### src/rtl/booth_core_if.sv
// ---------------------------------------------------------------------------
// booth_core_if
//
// Purpose: groups the command/result signals of the Booth multiplier stage so
// that the core and whatever drives it (a sequencer plus the multiplicand
// register) share one bundle.
//
// Handshake: Start is a request that the core samples only while idle. There
// is no ready signal. The requester sees the request accepted when Busy rises
// in the next cycle. The result is valid only in the cycle where Done=1, and
// there is no back-pressure on it. Producto keeps that value until the next
// operand load clears it.
//
// Signals:
//   Start    master->slave  request a multiply
//   Q_in     master->slave  multiplier operand, sampled during the load cycle
//   M        master->slave  multiplicand, from the multiplicand register
//   CargaM   slave->master  load enable for the multiplicand register
//   Busy     slave->master  operation in progress (load + iterate)
//   Done     slave->master  one-cycle product-valid strobe
//   Producto slave->master  signed 2N-bit product
// ---------------------------------------------------------------------------
interface booth_core_if #(
    parameter int N = 4
);
    logic             Start;
    logic [N-1:0]     Q_in;
    logic [N-1:0]     M;
    logic             CargaM;
    logic             Busy;
    logic             Done;
    logic [2*N-1:0]   Producto;

    modport master (
        output Start,
        output Q_in,
        output M,
        input  CargaM,
        input  Busy,
        input  Done,
        input  Producto
    );

    modport slave (
        input  Start,
        input  Q_in,
        input  M,
        output CargaM,
        output Busy,
        output Done,
        output Producto
    );
endinterface

### src/rtl/booth_core.sv
// ---------------------------------------------------------------------------
// booth_core
//
// Purpose: sequential radix-2 Booth multiplier control and datapath. The core
// sits downstream of an external multiplicand register. It pulses CargaM to
// load that register and then reads the registered multiplicand on M. The
// multiplier, the accumulator and the Booth guard bit are held here. The core
// produces a signed 2N-bit product with a one-cycle Done strobe.
//
// Parameters:
//   N   operand width (two's complement multiplicand and multiplier)
//   CW  iteration counter width, 2**CW must exceed N
//
// Ports:
//   clk        rising-edge clock
//   Reset      asynchronous, active-low reset
//   bus        booth_core_if.slave: Start, Q_in, M in; CargaM, Busy, Done,
//              Producto out
//   dbg_state  current FSM state (0 IDLE, 1 LOAD, 2 OP, 3 DONE)
//
// Build option:
//   BOOTH_RESTART_EN  when defined, Start seen during OP abandons the current
//                     multiply and restarts from LOAD with fresh operands.
//                     When undefined, Start is ignored outside IDLE.
// ---------------------------------------------------------------------------
module booth_core #(
    parameter int N  = 4,
    parameter int CW = 3
) (
    input  logic         clk,
    input  logic         Reset,
    booth_core_if.slave  bus,
    output logic [1:0]   dbg_state
);

    typedef enum logic [1:0] {
        S_IDLE = 2'd0,
        S_LOAD = 2'd1,
        S_OP   = 2'd2,
        S_DONE = 2'd3
    } state_t;

    state_t state;
    state_t state_nxt;

    // The accumulator is one bit wider than the operands. Without the extra
    // bit, A - sext(M) overflows when M = -2**(N-1).
    logic [N:0]       a;
    logic [N-1:0]     q;
    logic             q_1;
    logic [CW-1:0]    count;
    logic [2*N-1:0]   producto;

    logic [N:0]       m_ext;
    logic [N:0]       a_sum;
    logic [N:0]       a_sh;
    logic [N-1:0]     q_sh;
    logic             q_1_sh;
    logic             last_iter;
    logic             finish;

    // ---------------------------------------------------------------------
    // Booth step: add/subtract/keep, then arithmetic shift of {A,Q,q_1}
    // ---------------------------------------------------------------------
    always_comb begin
        m_ext = {bus.M[N-1], bus.M};
    end

    always_comb begin
        a_sum = a;
        unique case ({q[0], q_1})
            2'b01:   a_sum = a + m_ext;
            2'b10:   a_sum = a - m_ext;
            default: a_sum = a;
        endcase
    end

    // One arithmetic right shift across the concatenation {A, Q, q_1}.
    // The sign bit of A is replicated. The LSB of A enters the top of Q, and
    // the LSB of Q becomes the new guard bit.
    always_comb begin
        a_sh   = {a_sum[N], a_sum[N:1]};
        q_sh   = {a_sum[0], q[N-1:1]};
        q_1_sh = q[0];
    end

    assign last_iter = (count == CW'(1));

    // ---------------------------------------------------------------------
    // FSM: state register
    // ---------------------------------------------------------------------
    always_ff @(posedge clk or negedge Reset) begin
        if (!Reset) begin
            state <= S_IDLE;
        end else begin
            state <= state_nxt;
        end
    end

    // ---------------------------------------------------------------------
    // FSM: next-state logic
    // ---------------------------------------------------------------------
    always_comb begin
        state_nxt = state;
        unique case (state)
            S_IDLE: begin
                if (bus.Start) begin
                    state_nxt = S_LOAD;
                end
            end
            S_LOAD: begin
                state_nxt = S_OP;
            end
            S_OP: begin
`ifdef BOOTH_RESTART_EN
                // A restart request has priority over finishing. The
                // in-flight product is dropped without a Done.
                if (bus.Start) begin
                    state_nxt = S_LOAD;
                end else if (last_iter) begin
                    state_nxt = S_DONE;
                end
`else
                if (last_iter) begin
                    state_nxt = S_DONE;
                end
`endif
            end
            S_DONE: begin
                state_nxt = S_IDLE;
            end
            default: begin
                state_nxt = S_IDLE;
            end
        endcase
    end

    // The product is captured only on a real OP -> DONE transition. An
    // abandoned restart therefore never updates Producto.
    assign finish = (state == S_OP) && (state_nxt == S_DONE);

    // ---------------------------------------------------------------------
    // Datapath registers
    // ---------------------------------------------------------------------
    always_ff @(posedge clk or negedge Reset) begin
        if (!Reset) begin
            a        <= '0;
            q        <= '0;
            q_1      <= 1'b0;
            count    <= '0;
            producto <= '0;
        end else begin
            unique case (state)
                S_LOAD: begin
                    a        <= '0;
                    q        <= bus.Q_in;
                    q_1      <= 1'b0;
                    count    <= CW'(N);
                    producto <= '0;
                end
                S_OP: begin
                    a     <= a_sh;
                    q     <= q_sh;
                    q_1   <= q_1_sh;
                    count <= count - CW'(1);
                    if (finish) begin
                        // The low 2N bits of {A,Q} after the final shift.
                        producto <= {a_sh[N-1:0], q_sh};
                    end
                end
                default: begin
                end
            endcase
        end
    end

    // ---------------------------------------------------------------------
    // Outputs (decoded from state so reset clears them immediately)
    // ---------------------------------------------------------------------
    assign bus.CargaM   = (state == S_LOAD);
    assign bus.Busy     = (state == S_LOAD) || (state == S_OP);
    assign bus.Done     = (state == S_DONE);
    assign bus.Producto = producto;
    assign dbg_state    = state;

endmodule

### src/flat_wrapper.sv
// flat-port wrapper written by rule: the top's interface ports become plain ports
module booth_core_flat 
#(
    parameter int N  = 4,
    parameter int CW = 3
)
  (clk, Reset, dbg_state, bus_Start, bus_Q_in, bus_M, bus_CargaM, bus_Busy, bus_Done, bus_Producto);
  booth_core_if #(.N(N)) bus_i ();
  input  logic clk;
  input  logic Reset;
  output logic [1:0] dbg_state;
  input wire logic [$bits(bus_i.Start)-1:0] bus_Start;
  input wire logic [$bits(bus_i.Q_in)-1:0] bus_Q_in;
  input wire logic [$bits(bus_i.M)-1:0] bus_M;
  output wire logic [$bits(bus_i.CargaM)-1:0] bus_CargaM;
  output wire logic [$bits(bus_i.Busy)-1:0] bus_Busy;
  output wire logic [$bits(bus_i.Done)-1:0] bus_Done;
  output wire logic [$bits(bus_i.Producto)-1:0] bus_Producto;
  assign bus_i.Start = bus_Start;
  assign bus_i.Q_in = bus_Q_in;
  assign bus_i.M = bus_M;
  assign bus_CargaM = bus_i.CargaM;
  assign bus_Busy = bus_i.Busy;
  assign bus_Done = bus_i.Done;
  assign bus_Producto = bus_i.Producto;
  booth_core #(.N(N), .CW(CW)) u_core (.clk(clk), .Reset(Reset), .bus(bus_i), .dbg_state(dbg_state));
endmodule
### config.mk
export PLATFORM = asap7
export DESIGN_NAME = booth_core_flat
export DESIGN_NICKNAME = d
export VERILOG_FILES = /design/src/rtl/booth_core_if.sv /design/src/rtl/booth_core.sv /design/src/flat_wrapper.sv
export SDC_FILE = /design/constraint.sdc
export NUM_CORES = 1
export LEC_CHECK = 0
export BUFFER_PORTS_ARGS = -buffer_cell BUFx2_ASAP7_75t_R
export CORE_ASPECT_RATIO = 1.75
export CORE_UTILIZATION = 59
export CORNER = WC
export CTS_BUF_LIST = BUFx4_ASAP7_75t_R
export DETAILED_ROUTE_END_ITERATION = 16
export PLACE_DENSITY_LB_ADDON = 0.3
export REMOVE_ABC_BUFFERS = 1
export SYNTH_ARGS = -nofsm -noshare
export SYNTH_HDL_FRONTEND = slang
export SYNTH_SLANG_ARGS = --single-unit
### constraint.sdc
# times in ps, capacitances in fF
create_clock -name clk -period 687 [get_ports clk]
set_input_delay 34.35 -clock clk [delete_from_list [all_inputs] [get_ports clk]]
set_output_delay 34.35 -clock clk [all_outputs]
set_load 1 [all_outputs]
# After elaboration in Yosys (flattened, before gate mapping)
# Index checks and enable logic that the tools add are counted.
totals:
  register_bits: 23
  input_bits: 11
  output_inout_bits: 13
  word_cells: 32
op_classes:
  eq_ne: 8
  reduce_logical: 5
  add_sub_neg: 3
  n_mux: 10
op_table:
  columns: ["cell", "n"]
  rows:
  - ["5-bit one-hot mux with 2 select lines", 2]
  - ["8-bit one-hot mux with 2 select lines", 1]
  - ["2-bit equality test, second input constant", 4]
  - ["8-bit two-way mux", 1]
  - ["2-bit one-hot mux with 4 select lines", 1]
  - ["4-bit one-hot mux with 2 select lines", 1]
  - ["3-bit one-hot mux with 2 select lines", 1]
  - ["5-bit adder", 1]
  - ["5-bit subtractor", 1]
  - ["2-bit by 1-bit equality test with 1-bit output, second input constant", 2]
  - ["2-bit two-way mux", 2]
  - ["3-bit by 1-bit equality test with 1-bit output, second input constant", 1]
  - ["3-bit by 1-bit subtractor with 3-bit output, second input constant", 1]
  - ["2-bit logical NOT", 1]
  - ["2-bit by 1-bit != test with 1-bit output, second input constant", 1]
  - ["1-bit one-hot mux with 2 select lines", 1]
  - ["2-bit AND reduction", 1]
  - ["2-bit nonzero test", 1]
  - ["1-bit logical AND", 1]
  - ["1-bit logical OR", 1]

# Logic depth before layout (Yosys ltp)
# Gate-level depths: netlist (run 1).
logic_depth:
  ltp_word: 7
  mapped_depth: 11
  mapped_depth_nobuf: 11

# Least setup slack after synthesis (run 1)
# OpenSTA, ideal clock, no wires.
synth_timing:
  kind: "register -> register"
  start: "register u_core.q_1"
  end: "register u_core.a[2]"
  path_buffers: 0
  slack_ps: 150.2
  synth_period_minus_slack_ps: 536.8
  arrival_time_ps: 496.4
  stages_incl_launch_ff: 12
  setup_time_ps: 40.4
  required_ps: 646.6
  cell_sequence: "DFFASRHQNx1 INVx1 OAI21x1 XNOR2x2 FAx1 INVx1 FAx1 INVx1 AND4x2 OA21x2 XNOR2x1 OAI22x1"
synth_between:
  elab_chain_len: 3
  elab_cells_between_ends: 4
  classes_between: "eq/ne: 2; mux: 2"
synth_rtl:
  columns: ["element", "line", "text"]
  rows:
  - ["start, declared", "booth_core.sv:50", "logic q_1;"]
  - ["start signal, assigned", "booth_core.sv:164", "q_1 <= q_1_sh;"]
  - ["2-bit equality test or 2-bit by 1-bit equality test with 1-bit output (tied branches)", "booth_core.sv:71", "unique case ({q[0], q_1})"]
  - ["5-bit one-hot mux with 2 select lines *", "booth_core.sv:71", null]
  - ["5-bit one-hot mux with 2 select lines *", "booth_core.sv:153", "unique case (state)"]
  - ["end signal, assigned", "booth_core.sv:162", "a <= a_sh;"]
  - ["end, declared", "booth_core.sv:48", "logic [N:0] a;"]
# Mark *: on every way between the ends. The rest lies on a longest branch, timed or not.
# A chain may end at the register's enable or synchronous reset.

# Final worst setup path (run 1)
# Ends and elaborated chain as after synthesis.

==> flow_results.xml, run 1 <==
<?xml version="1.0" encoding="UTF-8"?>
<metrics>
  <group name="floorplan">
    <metric name="core_area" unit="µm²">33.5</metric>
    <metric name="fp.dieW" unit="µm">6.47</metric>
    <metric name="num_io_pins" unit="">24</metric>
    <metric name="initial_utilization" unit="%">61.6</metric>
    <metric name="die_y" unit="µm">9.82</metric>
    <metric name="core.rowCount" unit="">28</metric>
    <metric name="floorplan.die_area" unit="µm²">63.5</metric>
  </group>
  <group name="final_layout">
    <metric name="fin_util" unit="%">74.0</metric>
    <metric name="n_diodes" unit="">0</metric>
    <metric name="finalInstanceArea" unit="µm²">24.8</metric>
    <metric name="num-fill-cells" unit="">190</metric>
    <metric name="area_growth_from_synthesis_to_final_layout" unit="%">20.1</metric>
    <metric name="post_layout_nonfiller_instances" unit="">250</metric>
    <metric name="layout_nets" unit="">208</metric>
    <metric name="share_of_post_route_cells_with_drive_strength_above_1" unit="%">34.0</metric>
  </group>
  <group name="outcome">
    <metric name="status" unit="">finished, final reports clean</metric>
  </group>
  <group name="grt">
    <metric name="grt_total_usage" unit="%">7.71</metric>
    <metric name="first_pass_grt_wire_length" unit="µm">650</metric>
    <metric name="number_of_global_route_vias_before_repair" unit="">1470</metric>
    <metric name="grt_start_max_net_pins" unit="">19</metric>
    <metric name="globalRouteOverflowTotal" unit="">0</metric>
  </group>
  <group name="clocking">
    <metric name="postCtsHoldBufs" unit="">4</metric>
    <metric name="post_cts.repair.setup_buffers" unit="">0</metric>
    <metric name="h_tree_depth_reported_by_cts" unit="">1</metric>
    <metric name="cts_made_buffers" unit="">3</metric>
    <metric name="cts_num_sinks" unit="">22</metric>
    <metric name="clock-root-buffer" unit="">BUFx4</metric>
    <metric name="clk_pin_slew_worst_paths" unit="ps">37</metric>
    <metric name="max-clock-path-buffers" unit="">2</metric>
    <metric name="cts_tree" unit="">built</metric>
    <metric name="clk-insertion-delay-late" unit="ps">76</metric>
    <metric name="cts_repair_resize_count" unit="">0</metric>
  </group>
  <group name="timing">
    <metric name="drv_slew" unit="">0</metric>
    <metric name="hold_violation_total_from_the_final_report" unit="">0</metric>
    <metric name="timing.slew.headroom" unit="%">27.0</metric>
    <metric name="worst_slew_pin_slew" unit="ps">234</metric>
    <metric name="rsz_0062_raised_after_global_routing" unit="">false</metric>
    <metric name="final.min_clock_period" unit="ps">569</metric>
    <metric name="timing.final.crit_share" unit="%">82.9</metric>
    <metric name="setup-violations-final" unit="">0</metric>
    <metric name="setup_slack" unit="ps">118</metric>
    <metric name="fin_worst_hold_slack" unit="ps">10.8</metric>
    <metric name="fin_setup_tns" unit="ps">0</metric>
    <metric name="timing.clock.skew" unit="ps">4.16</metric>
    <metric name="maximum_clock_rate" unit="MHz">1760</metric>
  </group>
  <group name="synth">
    <metric name="seq_area_frac_synth" unit="%">40.5</metric>
    <metric name="synth_warnings" unit="">1</metric>
    <metric name="synthesis.instances" unit="">150</metric>
    <metric name="syn_avg_cell_area" unit="µm²">0.137</metric>
    <metric name="netlist-cell-type-count" unit="">36</metric>
    <metric name="synth.ff_latch_count" unit="">22</metric>
    <metric name="cell_area_synth" unit="µm²">20.6</metric>
  </group>
  <group name="run">
    <metric name="drv_cap" unit="">0</metric>
  </group>
  <group name="place">
    <metric name="placed_cells_incl_taps" unit="">242</metric>
    <metric name="preCtsSetupSlack" unit="ps">120</metric>
    <metric name="gpl.final_weighted_congestion" unit="">0.516</metric>
    <metric name="place_area" unit="µm²">24.1</metric>
    <metric name="port-buffer-count" unit="">23</metric>
    <metric name="dpl.hpwl" unit="µm">310</metric>
  </group>
  <group name="worst_setup_path">
    <metric name="rrSetupSlack" unit="ps">118</metric>
    <metric name="setup.worst_path.end_class" unit="">register</metric>
    <metric name="startpoint_type" unit="">register</metric>
    <metric name="reg2reg_depth" unit="">11</metric>
    <metric name="critical_path_arrival" unit="ps">616</metric>
    <metric name="crit_type" unit="">register to register</metric>
    <metric name="crit-reg2reg-capture" unit="">u_core.a[2]</metric>
    <metric name="worst_r2r_startpoint" unit="">u_core.q_1</metric>
    <metric name="critical_path_required" unit="ps">734</metric>
    <metric name="crit_fanout" unit="">7</metric>
  </group>
  <group name="power">
    <metric name="sequentialPowerShare" unit="%">34.5</metric>
    <metric name="cellLeakagePower" unit="nW">226</metric>
    <metric name="maximum_vdd_drop" unit="mV">2.43</metric>
    <metric name="netSwitchingFraction" unit="%">42.1</metric>
    <metric name="combinationalPowerShare" unit="%">57.4</metric>
    <metric name="power.net_switching" unit="mW">0.0807</metric>
    <metric name="total_internal_power" unit="mW">0.111</metric>
    <metric name="total_power" unit="mW">0.192</metric>
    <metric name="power.density_cell_area" unit="nW/µm²">7740</metric>
    <metric name="share_clk_of_total_power" unit="%">8.2</metric>
  </group>
  <group name="route">
    <metric name="drt_pass1_iterations" unit="">2</metric>
    <metric name="detailed_route_wire_length_per_cell" unit="µm">1.57</metric>
    <metric name="post_detailed_route_drc_marker_count" unit="">0</metric>
    <metric name="vias" unit="">1482</metric>
    <metric name="drt-total-wl" unit="µm">392</metric>
    <metric name="avg_vias_per_cell" unit="">5.93</metric>
    <metric name="drt-initial-drc-count" unit="">37</metric>
    <metric name="route.antenna.remaining_nets" unit="">0</metric>
  </group>
  <group name="worst_hold_path">
    <metric name="hold_path_class" unit="">input port to asynchronous set/reset pin</metric>
  </group>
</metrics>
routing by layer:
layer / global-route usage, % / vias to the layer above / wire length (µm)
M3: 18.1 / 94 / 225
M5: 2.31 / 0 / 13
M4: 1.92 / 14 / 32
M7: 0 / - / 0
M1: - / 564 / -
M2: 14.5 / 810 / 121
M6: 0 / 0 / 0
layout by cell type (no fill, tap or decap), drive strengths merged, types with 3 or more instances in the layout:
cell	n
INV	23
OA211	5
OAI22	3
AND2	8
XNOR2	5
OAI21	4
TIEHI	22
NOR2	10
NAND2	7
AO32	3
BUF	30
OR3	5
OA21	5
AND3	7
AO21	17
DFFASRHQN	22
power by group through the flow:
stage	combinational (mW)	clock [mW]	sequential, mW
after floorplan	0.0900	0	0.0638
after global placement	0.107	0	0.0662
after detailed placement	0.109	0	0.0667
after CTS	0.110	0.0155	0.0660
after global routing	0.115	0.0163	0.0671
final	0.110	0.0156	0.0660
worst max path at each step:
stage,slack [ps],end,cells after the start,start
4_1_cts,119,u_core.a[2],11,u_core.q_1
2_1_floorplan,148,u_core.a[2],11,u_core.q_1
5_1_grt,98,u_core.a[2],11,u_core.q_1
3_3_place_gp,132,u_core.a[2],11,u_core.q_1
3_5_place_dp,120,u_core.a[2],11,u_core.q_1
6_report,118,u_core.a[2],11,u_core.q_1
synth_stat cells (all sizes together):
library cell  count  share of area (%)
AND2              8                3.7
AND3              7                3.0
AND4              2                1.1
AO21             17                7.2
AO22              1               0.71
AO221             2                1.4
AO32              3                1.7
AOI21             2                1.1
BUF               8                3.6
DFFASRHQN        22                 40
FA                2                2.0
INV              22                5.0
MAJ               1               0.64
NAND2             7                3.0
NOR2             10                4.2
OA21              5                2.5
OA211             5                2.8
OA22              1               0.71
OA31              1                1.1
OAI21             4                2.3
OAI22             3                2.1
OR2               2               0.85
OR3               5                2.1
OR4               2                1.1
TIEHI             1               0.21
XNOR2             5                4.0
XOR2              2                1.6
cell families (layout without fill, tap and decap cells):
logic type,count (synthesis),in the layout,synth area share (%)
AO/OA/AOI/OAI,44,44,23.6
AND/OR/NAND/NOR,43,43,19.0
buffers and inverters,30,53,8.63
flip-flops,22,22,40.5
XOR/XNOR,7,7,5.52
adder cells (fa/ha/maj),3,3,2.62
other,1,22,0.212
critical path, cell delays in order (launching register included):
cell	delay, ps
DFFASRHQNx1	126
INVx1	51
OAI21x1	30
XNOR2x2	63
FAx1	35
INVx1	37
FAx1	48
INVx1	23
AND4x2	29
OA21x2	38
XNOR2x1	37
OAI22x1	23
layout make-up:
class	count	area [µm²]	share of cell area (%)
clock buffer	3	0.306	1.24
sequential	22	8.34	33.7
timing repair buffer	27	1.97	7.95
multi-input combinational	97	10.5	42.2
tap	56	1.63	6.60
tie	22	0.962	3.89
inverter	22	1.04	4.18
clock inverter	1	0.0583	0.236
state kept, by name, summed over array words and instances (netlist names):
signal               count
u_core.bus.Producto      8
u_core.a                 4
u_core.q                 4
u_core.count             3
u_core.dbg_state         2
u_core.q_1               1
Note: power is estimated with default switching activity, not from simulation.
==> inputs of run 2 (changes only) <==
- CORE_UTILIZATION: 59 -> 53
- clock period: 687 -> 490 ps (I/O delays scaled with it)
==> run 2 against run 1 <==
Compared with the run above: the run now ends with setup timing unresolved; utilization shrank 6.0 points; non-clock buffer count grew 9; die area grew 8.4%; sequential cell count is the same; first-iteration DRC count shrank 46%; hold slack lost 3.0 ps; global-route usage shrank 0.22 points; via count grew 1.1%; fmax grew 12%; worst setup slack lost 130 ps; clock skew grew 0.32 ps; sequential power grew 28%; highest routed layer unchanged.
==> flow_results.xml, run 2 (synthesized netlist as in run 1, its figures left out) <==
<?xml version="1.0" encoding="UTF-8"?>
<metrics>
  <group name="outcome">
    <metric name="status" unit="">finished with violations</metric>
    <metric name="failed_checks" unit="">setup timing</metric>
  </group>
  <group name="timing">
    <metric name="maximum_clock_rate" unit="MHz">1980</metric>
    <metric name="setup_slack" unit="ps">-16.2</metric>
    <metric name="final.min_clock_period" unit="ps">506</metric>
    <metric name="timing.final.crit_share" unit="%">103</metric>
    <metric name="setup-violations-final" unit="">3</metric>
    <metric name="fin_setup_tns" unit="ps">-30.2</metric>
    <metric name="hold_violation_total_from_the_final_report" unit="">0</metric>
    <metric name="timing.slew.headroom" unit="%">53.5</metric>
    <metric name="drv_slew" unit="">0</metric>
    <metric name="timing.clock.skew" unit="ps">4.48</metric>
    <metric name="rsz_0062_raised_after_global_routing" unit="">true</metric>
    <metric name="worst_slew_pin_slew" unit="ps">149</metric>
  </group>
  <group name="worst_hold_path">
    <metric name="hold_path_class" unit="">input port to register</metric>
    <metric name="hold_path_startpoint" unit="">bus_Q_in[2]</metric>
  </group>
  <group name="worst_setup_path">
    <metric name="critical_path_arrival" unit="ps">550</metric>
    <metric name="crit_type" unit="">register to register</metric>
    <metric name="startpoint_of_the_worst_setup_timing_path" unit="">u_core.q_1</metric>
    <metric name="rrSetupSlack" unit="ps">-16</metric>
    <metric name="crit_fanout" unit="">2</metric>
    <metric name="startpoint_type" unit="">register</metric>
    <metric name="critical_path_required" unit="ps">534</metric>
    <metric name="worst_r2r_startpoint" unit="">u_core.q_1</metric>
    <metric name="setup.worst_path.end_class" unit="">register</metric>
  </group>
  <group name="floorplan">
    <metric name="fp.dieW" unit="µm">6.71</metric>
    <metric name="floorplan.die_area" unit="µm²">68.8</metric>
    <metric name="die_y" unit="µm">10.3</metric>
    <metric name="num_io_pins" unit="">24</metric>
    <metric name="core.rowCount" unit="">30</metric>
    <metric name="initial_utilization" unit="%">54.8</metric>
    <metric name="core_area" unit="µm²">37.6</metric>
  </group>
  <group name="power">
    <metric name="power.density_cell_area" unit="nW/µm²">10900</metric>
    <metric name="cellLeakagePower" unit="nW">235</metric>
    <metric name="sequentialPowerShare" unit="%">30.3</metric>
    <metric name="maximum_vdd_drop" unit="mV">4.27</metric>
    <metric name="total_power" unit="mW">0.277</metric>
    <metric name="power.net_switching" unit="mW">0.116</metric>
    <metric name="combinationalPowerShare" unit="%">61.6</metric>
    <metric name="netSwitchingFraction" unit="%">41.7</metric>
    <metric name="total_internal_power" unit="mW">0.161</metric>
    <metric name="share_clk_of_total_power" unit="%">8.1</metric>
  </group>
  <group name="final_layout">
    <metric name="number_of_flip_flops_in_the_largest_register" unit="">8</metric>
    <metric name="layout_nets" unit="">217</metric>
    <metric name="n_diodes" unit="">0</metric>
    <metric name="share_of_post_route_cells_with_drive_strength_above_1" unit="%">36.9</metric>
    <metric name="fin_util" unit="%">67.9</metric>
    <metric name="final_cell_mix" unit="">36 x BUFx2, 22 x DFFASRHQNx1, 22 x TIEHIx1</metric>
    <metric name="area_growth_from_synthesis_to_final_layout" unit="%">23.9</metric>
    <metric name="layout_commonest_cell" unit="">BUFx2</metric>
  </group>
  <group name="route">
    <metric name="drt-initial-drc-count" unit="">20</metric>
    <metric name="post_detailed_route_drc_marker_count" unit="">0</metric>
    <metric name="detailed_route_wire_length_per_cell" unit="µm">1.52</metric>
    <metric name="drt-m2-wl" unit="µm">119</metric>
    <metric name="vias" unit="">1498</metric>
    <metric name="routed-wl-m4" unit="µm">29</metric>
    <metric name="drt-total-wl" unit="µm">399</metric>
    <metric name="drt_pass1_iterations" unit="">5</metric>
    <metric name="avg_vias_per_cell" unit="">5.70</metric>
    <metric name="highest-signal-layer" unit="">M5</metric>
    <metric name="route.antenna.remaining_nets" unit="">0</metric>
    <metric name="wl_m3" unit="µm">240</metric>
  </group>
  <group name="place">
    <metric name="port-buffer-count" unit="">23</metric>
    <metric name="gpl.final_weighted_congestion" unit="">0.541</metric>
    <metric name="preCtsSetupSlack" unit="ps">-7.03</metric>
    <metric name="dpl.hpwl" unit="µm">320</metric>
  </group>
  <group name="grt">
    <metric name="globalRouteOverflowTotal" unit="">0</metric>
    <metric name="grt_start_max_net_pins" unit="">23</metric>
    <metric name="first_pass_grt_wire_length" unit="µm">638</metric>
    <metric name="grt_total_usage" unit="%">7.49</metric>
    <metric name="number_of_global_route_vias_before_repair" unit="">1436</metric>
  </group>
  <group name="clocking">
    <metric name="clock-root-buffer" unit="">BUFx4</metric>
    <metric name="max-clock-path-buffers" unit="">2</metric>
    <metric name="cts_repair_resize_count" unit="">0</metric>
    <metric name="clk-insertion-delay-late" unit="ps">76</metric>
    <metric name="cts_tree" unit="">built</metric>
    <metric name="h_tree_depth_reported_by_cts" unit="">1</metric>
    <metric name="clk_pin_slew_worst_paths" unit="ps">37</metric>
    <metric name="cts_made_buffers" unit="">3</metric>
    <metric name="cts_num_sinks" unit="">22</metric>
  </group>
  <group name="run">
    <metric name="drv_cap" unit="">0</metric>
  </group>
</metrics>
## run 2: changes by cell type in the layout (fill, tap and decap cells not counted)
cell / delta
INVx3: +1
INVx2: -1
BUFx2: +9
## run 2: cell type report
class                           instances  area (µm²)
Clock buffer                            3       0.306
Sequential cell                        22        8.34
Clock inverter                          1      0.0729
Tap cell                               60        1.75
Inverter                               22        1.04
Fill cell                             205        12.1
Tie cell                               22       0.962
Timing Repair Buffer                   36        2.62
Multi-Input combinational cell         97        10.5
## run 2: final timing paths
| path | end | cells after the start |
|---|---|---|
| worst min register to register | u_core.bus.Producto[6] | 1 |
| worst min-delay path | u_core.q[2] | 3 |
| worst max-delay path | u_core.a[2] | 11 |
| min in group asynchronous | u_core.count[0] | 3 |
| worst max register to register | u_core.a[2] | 11 |
| max in group asynchronous | u_core.q[2] | 3 |
## run 2: worst max-delay path, cell delays in order (launching register included)
cell and delay [ps]:
DFFASRHQNx1 93, INVx1 24, OAI21x1 23, XNOR2x2 61
FAx1 33, INVx1 36, FAx1 52, INVx1 23
AND4x2 29, OA21x2 38, XNOR2x1 37, OAI22x1 23
## run 2: what timing repair did
| item | CTS | global route |
|---|---|---|
| hold endpoints to repair | 23 | 0 |
| setup endpoints to repair | 2 | 3 |
| hold buffers | 3 | 0 |
| pin swaps | 0 | 4 |
| setup buffers | 1 | 2 |
## run 2: through the flow
| step | instance area [µm²] | std cells | hold slack, ps |
|---|---|---|---|
| 6_report | 25.5 | 263 | 7.75 |
| 5_1_grt | 25.5 | 263 | 5.74 |
| 4_1_cts | 25.4 | 261 | 7.90 |
| 3_5_place_dp | 24.7 | 253 | 56.8 |
| 3_3_place_gp | 24.7 | 253 | 54.4 |
| 2_1_floorplan | 20.8 | 163 | -3.75 |
## run 2: power by group through the flow
stage          clock [mW]  combinational [mW]  sequential, mW
3_3_place_gp            0               0.165          0.0845
2_1_floorplan           0               0.126          0.0894
5_1_grt            0.0238               0.179          0.0853
4_1_cts            0.0226               0.169          0.0841
6_report           0.0224               0.171          0.0842
3_5_place_dp            0               0.167          0.0852
## run 2: routing by layer
layer | GRT usage (%) | vias to the layer above
M1 | - | 582
M2 | 13.2 | 822
M3 | 18.3 | 79
M4 | 1.96 | 15
M5 | 2.12 | 0
M6 | 0 | 0
M7 | 0 | -
==> inputs of run 3 (changes only) <==
- MAX_ROUTING_LAYER: not set -> M5
==> run 3 against run 2 <==
Compared with the run above: the run still ends with setup timing unresolved; worst setup slack better by 0.36 ps; power down 0.24%; design area unchanged; sequential cell count stayed put; via count decreased by 0.33%; utilization unchanged; sequential power is essentially flat; hold slack got worse by 0.15 ps; die area is the same; largest cell class unchanged; highest routed layer unchanged.
==> flow_results.xml, run 3 (synthesized netlist as in run 1, its figures left out) <==
<?xml version="1.0" encoding="UTF-8"?>
<metrics>
  <group name="outcome">
    <metric name="status" unit="">finished with violations</metric>
    <metric name="failed_checks" unit="">setup timing</metric>
  </group>
  <group name="worst_setup_path">
    <metric name="crit_path_top_delay_cell" unit="">DFFASRHQNx1</metric>
    <metric name="crit-reg2reg-capture" unit="">u_core.a[2]</metric>
    <metric name="max_stage_delay" unit="ps">93</metric>
    <metric name="crit_fanout" unit="">2</metric>
    <metric name="critical_path_arrival" unit="ps">550</metric>
    <metric name="critPathTopFamily" unit="">XOR/XNOR gates</metric>
    <metric name="worstPathCellList" unit="">INVx1, OAI21x1, XNOR2x2, FAx1, INVx1, FAx1, INVx1, AND4x2, OA21x2, XNOR2x1, OAI22x1</metric>
    <metric name="reg2reg_depth" unit="">11</metric>
    <metric name="path_common_cell" unit="">INVx1</metric>
    <metric name="critical_path_required" unit="ps">534</metric>
    <metric name="critical_path.n_buffers_inverters" unit="">3</metric>
    <metric name="setup.worst_path.end_class" unit="">register</metric>
    <metric name="rrSetupSlack" unit="ps">-16</metric>
    <metric name="worst_r2r_startpoint" unit="">u_core.q_1</metric>
    <metric name="startpoint_type" unit="">register</metric>
    <metric name="crit_type" unit="">register to register</metric>
  </group>
  <group name="power">
    <metric name="maximum_vdd_drop" unit="mV">4.25</metric>
    <metric name="total_power" unit="mW">0.277</metric>
    <metric name="cellLeakagePower" unit="nW">235</metric>
    <metric name="power.density_cell_area" unit="nW/µm²">10800</metric>
  </group>
  <group name="final_layout">
    <metric name="post_layout_nonfiller_instances" unit="">263</metric>
    <metric name="area_growth_from_synthesis_to_final_layout" unit="%">23.9</metric>
    <metric name="n_diodes" unit="">0</metric>
    <metric name="final_cell_mix" unit="">36 x BUFx2, 22 x DFFASRHQNx1, 22 x TIEHIx1</metric>
    <metric name="layout_commonest_cell" unit="">BUFx2</metric>
    <metric name="finalInstanceArea" unit="µm²">25.5</metric>
    <metric name="share_of_post_route_cells_with_drive_strength_above_1" unit="%">36.9</metric>
    <metric name="number_of_flip_flops_in_the_largest_register" unit="">8</metric>
    <metric name="layout_nets" unit="">217</metric>
  </group>
  <group name="floorplan">
    <metric name="die_y" unit="µm">10.3</metric>
    <metric name="num_io_pins" unit="">24</metric>
    <metric name="initial_utilization" unit="%">54.8</metric>
    <metric name="floorplan.die_area" unit="µm²">68.8</metric>
    <metric name="core.rowCount" unit="">30</metric>
    <metric name="core_area" unit="µm²">37.6</metric>
    <metric name="fp.dieW" unit="µm">6.71</metric>
  </group>
  <group name="route">
    <metric name="drt_pass1_iterations" unit="">4</metric>
    <metric name="post_detailed_route_drc_marker_count" unit="">0</metric>
    <metric name="vias" unit="">1493</metric>
    <metric name="drt-total-wl" unit="µm">394</metric>
    <metric name="route.antenna.remaining_nets" unit="">0</metric>
    <metric name="detailed_route_wire_length_per_cell" unit="µm">1.50</metric>
    <metric name="avg_vias_per_cell" unit="">5.68</metric>
    <metric name="drt-initial-drc-count" unit="">24</metric>
  </group>
  <group name="grt">
    <metric name="number_of_global_route_vias_before_repair" unit="">1432</metric>
    <metric name="first_pass_grt_wire_length" unit="µm">638</metric>
    <metric name="globalRouteOverflowTotal" unit="">0</metric>
    <metric name="grt_total_usage" unit="%">9.74</metric>
    <metric name="grt_start_max_net_pins" unit="">23</metric>
  </group>
  <group name="worst_hold_path">
    <metric name="hold_path_class" unit="">input port to register</metric>
    <metric name="hold_path_startpoint" unit="">bus_Q_in[2]</metric>
    <metric name="hold_end" unit="">u_core.q[2]</metric>
    <metric name="whs_path_depth" unit="">3</metric>
  </group>
  <group name="clocking">
    <metric name="cts_tree" unit="">built</metric>
    <metric name="cts_made_buffers" unit="">3</metric>
    <metric name="clk-insertion-delay-late" unit="ps">76</metric>
    <metric name="max-clock-path-buffers" unit="">2</metric>
    <metric name="clk_pin_slew_worst_paths" unit="ps">37</metric>
    <metric name="clock-root-buffer" unit="">BUFx4</metric>
    <metric name="h_tree_depth_reported_by_cts" unit="">1</metric>
    <metric name="cts_num_sinks" unit="">22</metric>
  </group>
  <group name="timing">
    <metric name="timing.final.crit_share" unit="%">103</metric>
    <metric name="timing.slew.headroom" unit="%">53.8</metric>
    <metric name="rsz_0062_raised_after_global_routing" unit="">true</metric>
    <metric name="hold_violation_total_from_the_final_report" unit="">0</metric>
    <metric name="drv_slew" unit="">0</metric>
    <metric name="fin_setup_tns" unit="ps">-29.6</metric>
    <metric name="setup_slack" unit="ps">-15.8</metric>
    <metric name="timing.clock.skew" unit="ps">4.38</metric>
    <metric name="setup-violations-final" unit="">3</metric>
    <metric name="maximum_clock_rate" unit="MHz">1980</metric>
    <metric name="final.min_clock_period" unit="ps">506</metric>
    <metric name="worst_slew_pin_slew" unit="ps">148</metric>
  </group>
  <group name="place">
    <metric name="dpl.hpwl" unit="µm">320</metric>
    <metric name="port-buffer-count" unit="">23</metric>
    <metric name="gpl.final_weighted_congestion" unit="">0.620</metric>
    <metric name="place_area" unit="µm²">24.7</metric>
    <metric name="placed_cells_incl_taps" unit="">253</metric>
    <metric name="preCtsSetupSlack" unit="ps">-7.09</metric>
  </group>
  <group name="run">
    <metric name="drv_cap" unit="">0</metric>
  </group>
</metrics>
run 3: per-layer routing:
| layer | global-route usage, % | vias to the layer above | wire length, µm |
|---|---|---|---|
| M1 | - | 582 | - |
| M2 | 13.8 | 811 | 122 |
| M3 | 18.0 | 82 | 232 |
| M4 | 1.33 | 18 | 24 |
| M5 | 2.49 | 0 | 14 |
| M6 | - | 0 | 0 |
| M7 | - | - | 0 |
run 3: final cells by class:
type                            instances  area, µm²
Clock buffer                            3      0.306
Clock inverter                          1     0.0729
Fill cell                             205       12.1
Inverter                               22       1.04
Multi-Input combinational cell         97       10.5
Sequential cell                        22       8.34
Tap cell                               60       1.75
Tie cell                               22      0.962
Timing Repair Buffer                   36       2.62
run 3: how the worst max path moves through the flow:
stage | to | depth (start not counted) | startpoint
after floorplan | u_core.a[2] | 11 | u_core.q_1
after global placement | u_core.a[2] | 11 | u_core.q_1
after detailed placement | u_core.a[2] | 11 | u_core.q_1
after CTS | u_core.a[2] | 11 | u_core.q_1
after global routing | u_core.a[2] | 11 | u_core.q_1
final | u_core.a[2] | 11 | u_core.q_1
run 3: worst min-delay path: cells and delay by family:
kind	cells	cell delay, ps
AO/OA/AOI/OAI	2	63
buffers and inverters	1	23
run 3: metrics by stage:
step	hold slack [ps]	utilization [%]
after floorplan	-3.75	-
after global placement	54.5	65.7
after detailed placement	56.8	65.7
after CTS	7.89	67.5
after global routing	5.77	67.9
final	7.60	67.9
run 3: power breakdown:
| part | switching, mW | internal [mW] | leakage (nW) |
|---|---|---|---|
| Sequential | 0.0189 | 0.0651 | 47.3 |
| Combinational | 0.0830 | 0.0870 | 182 |
| Clock | 0.0131 | 0.00936 | 6.01 |
| Total | 0.115 | 0.161 | 235 |
run 3: repair_timing:
action,in CTS,in global routing
endpoints found under the setup margin,2,3
hold buffers,3,0
setup buffers,1,2
endpoints found under the hold margin,23,0
pin swaps,0,4
resized for setup,0,0
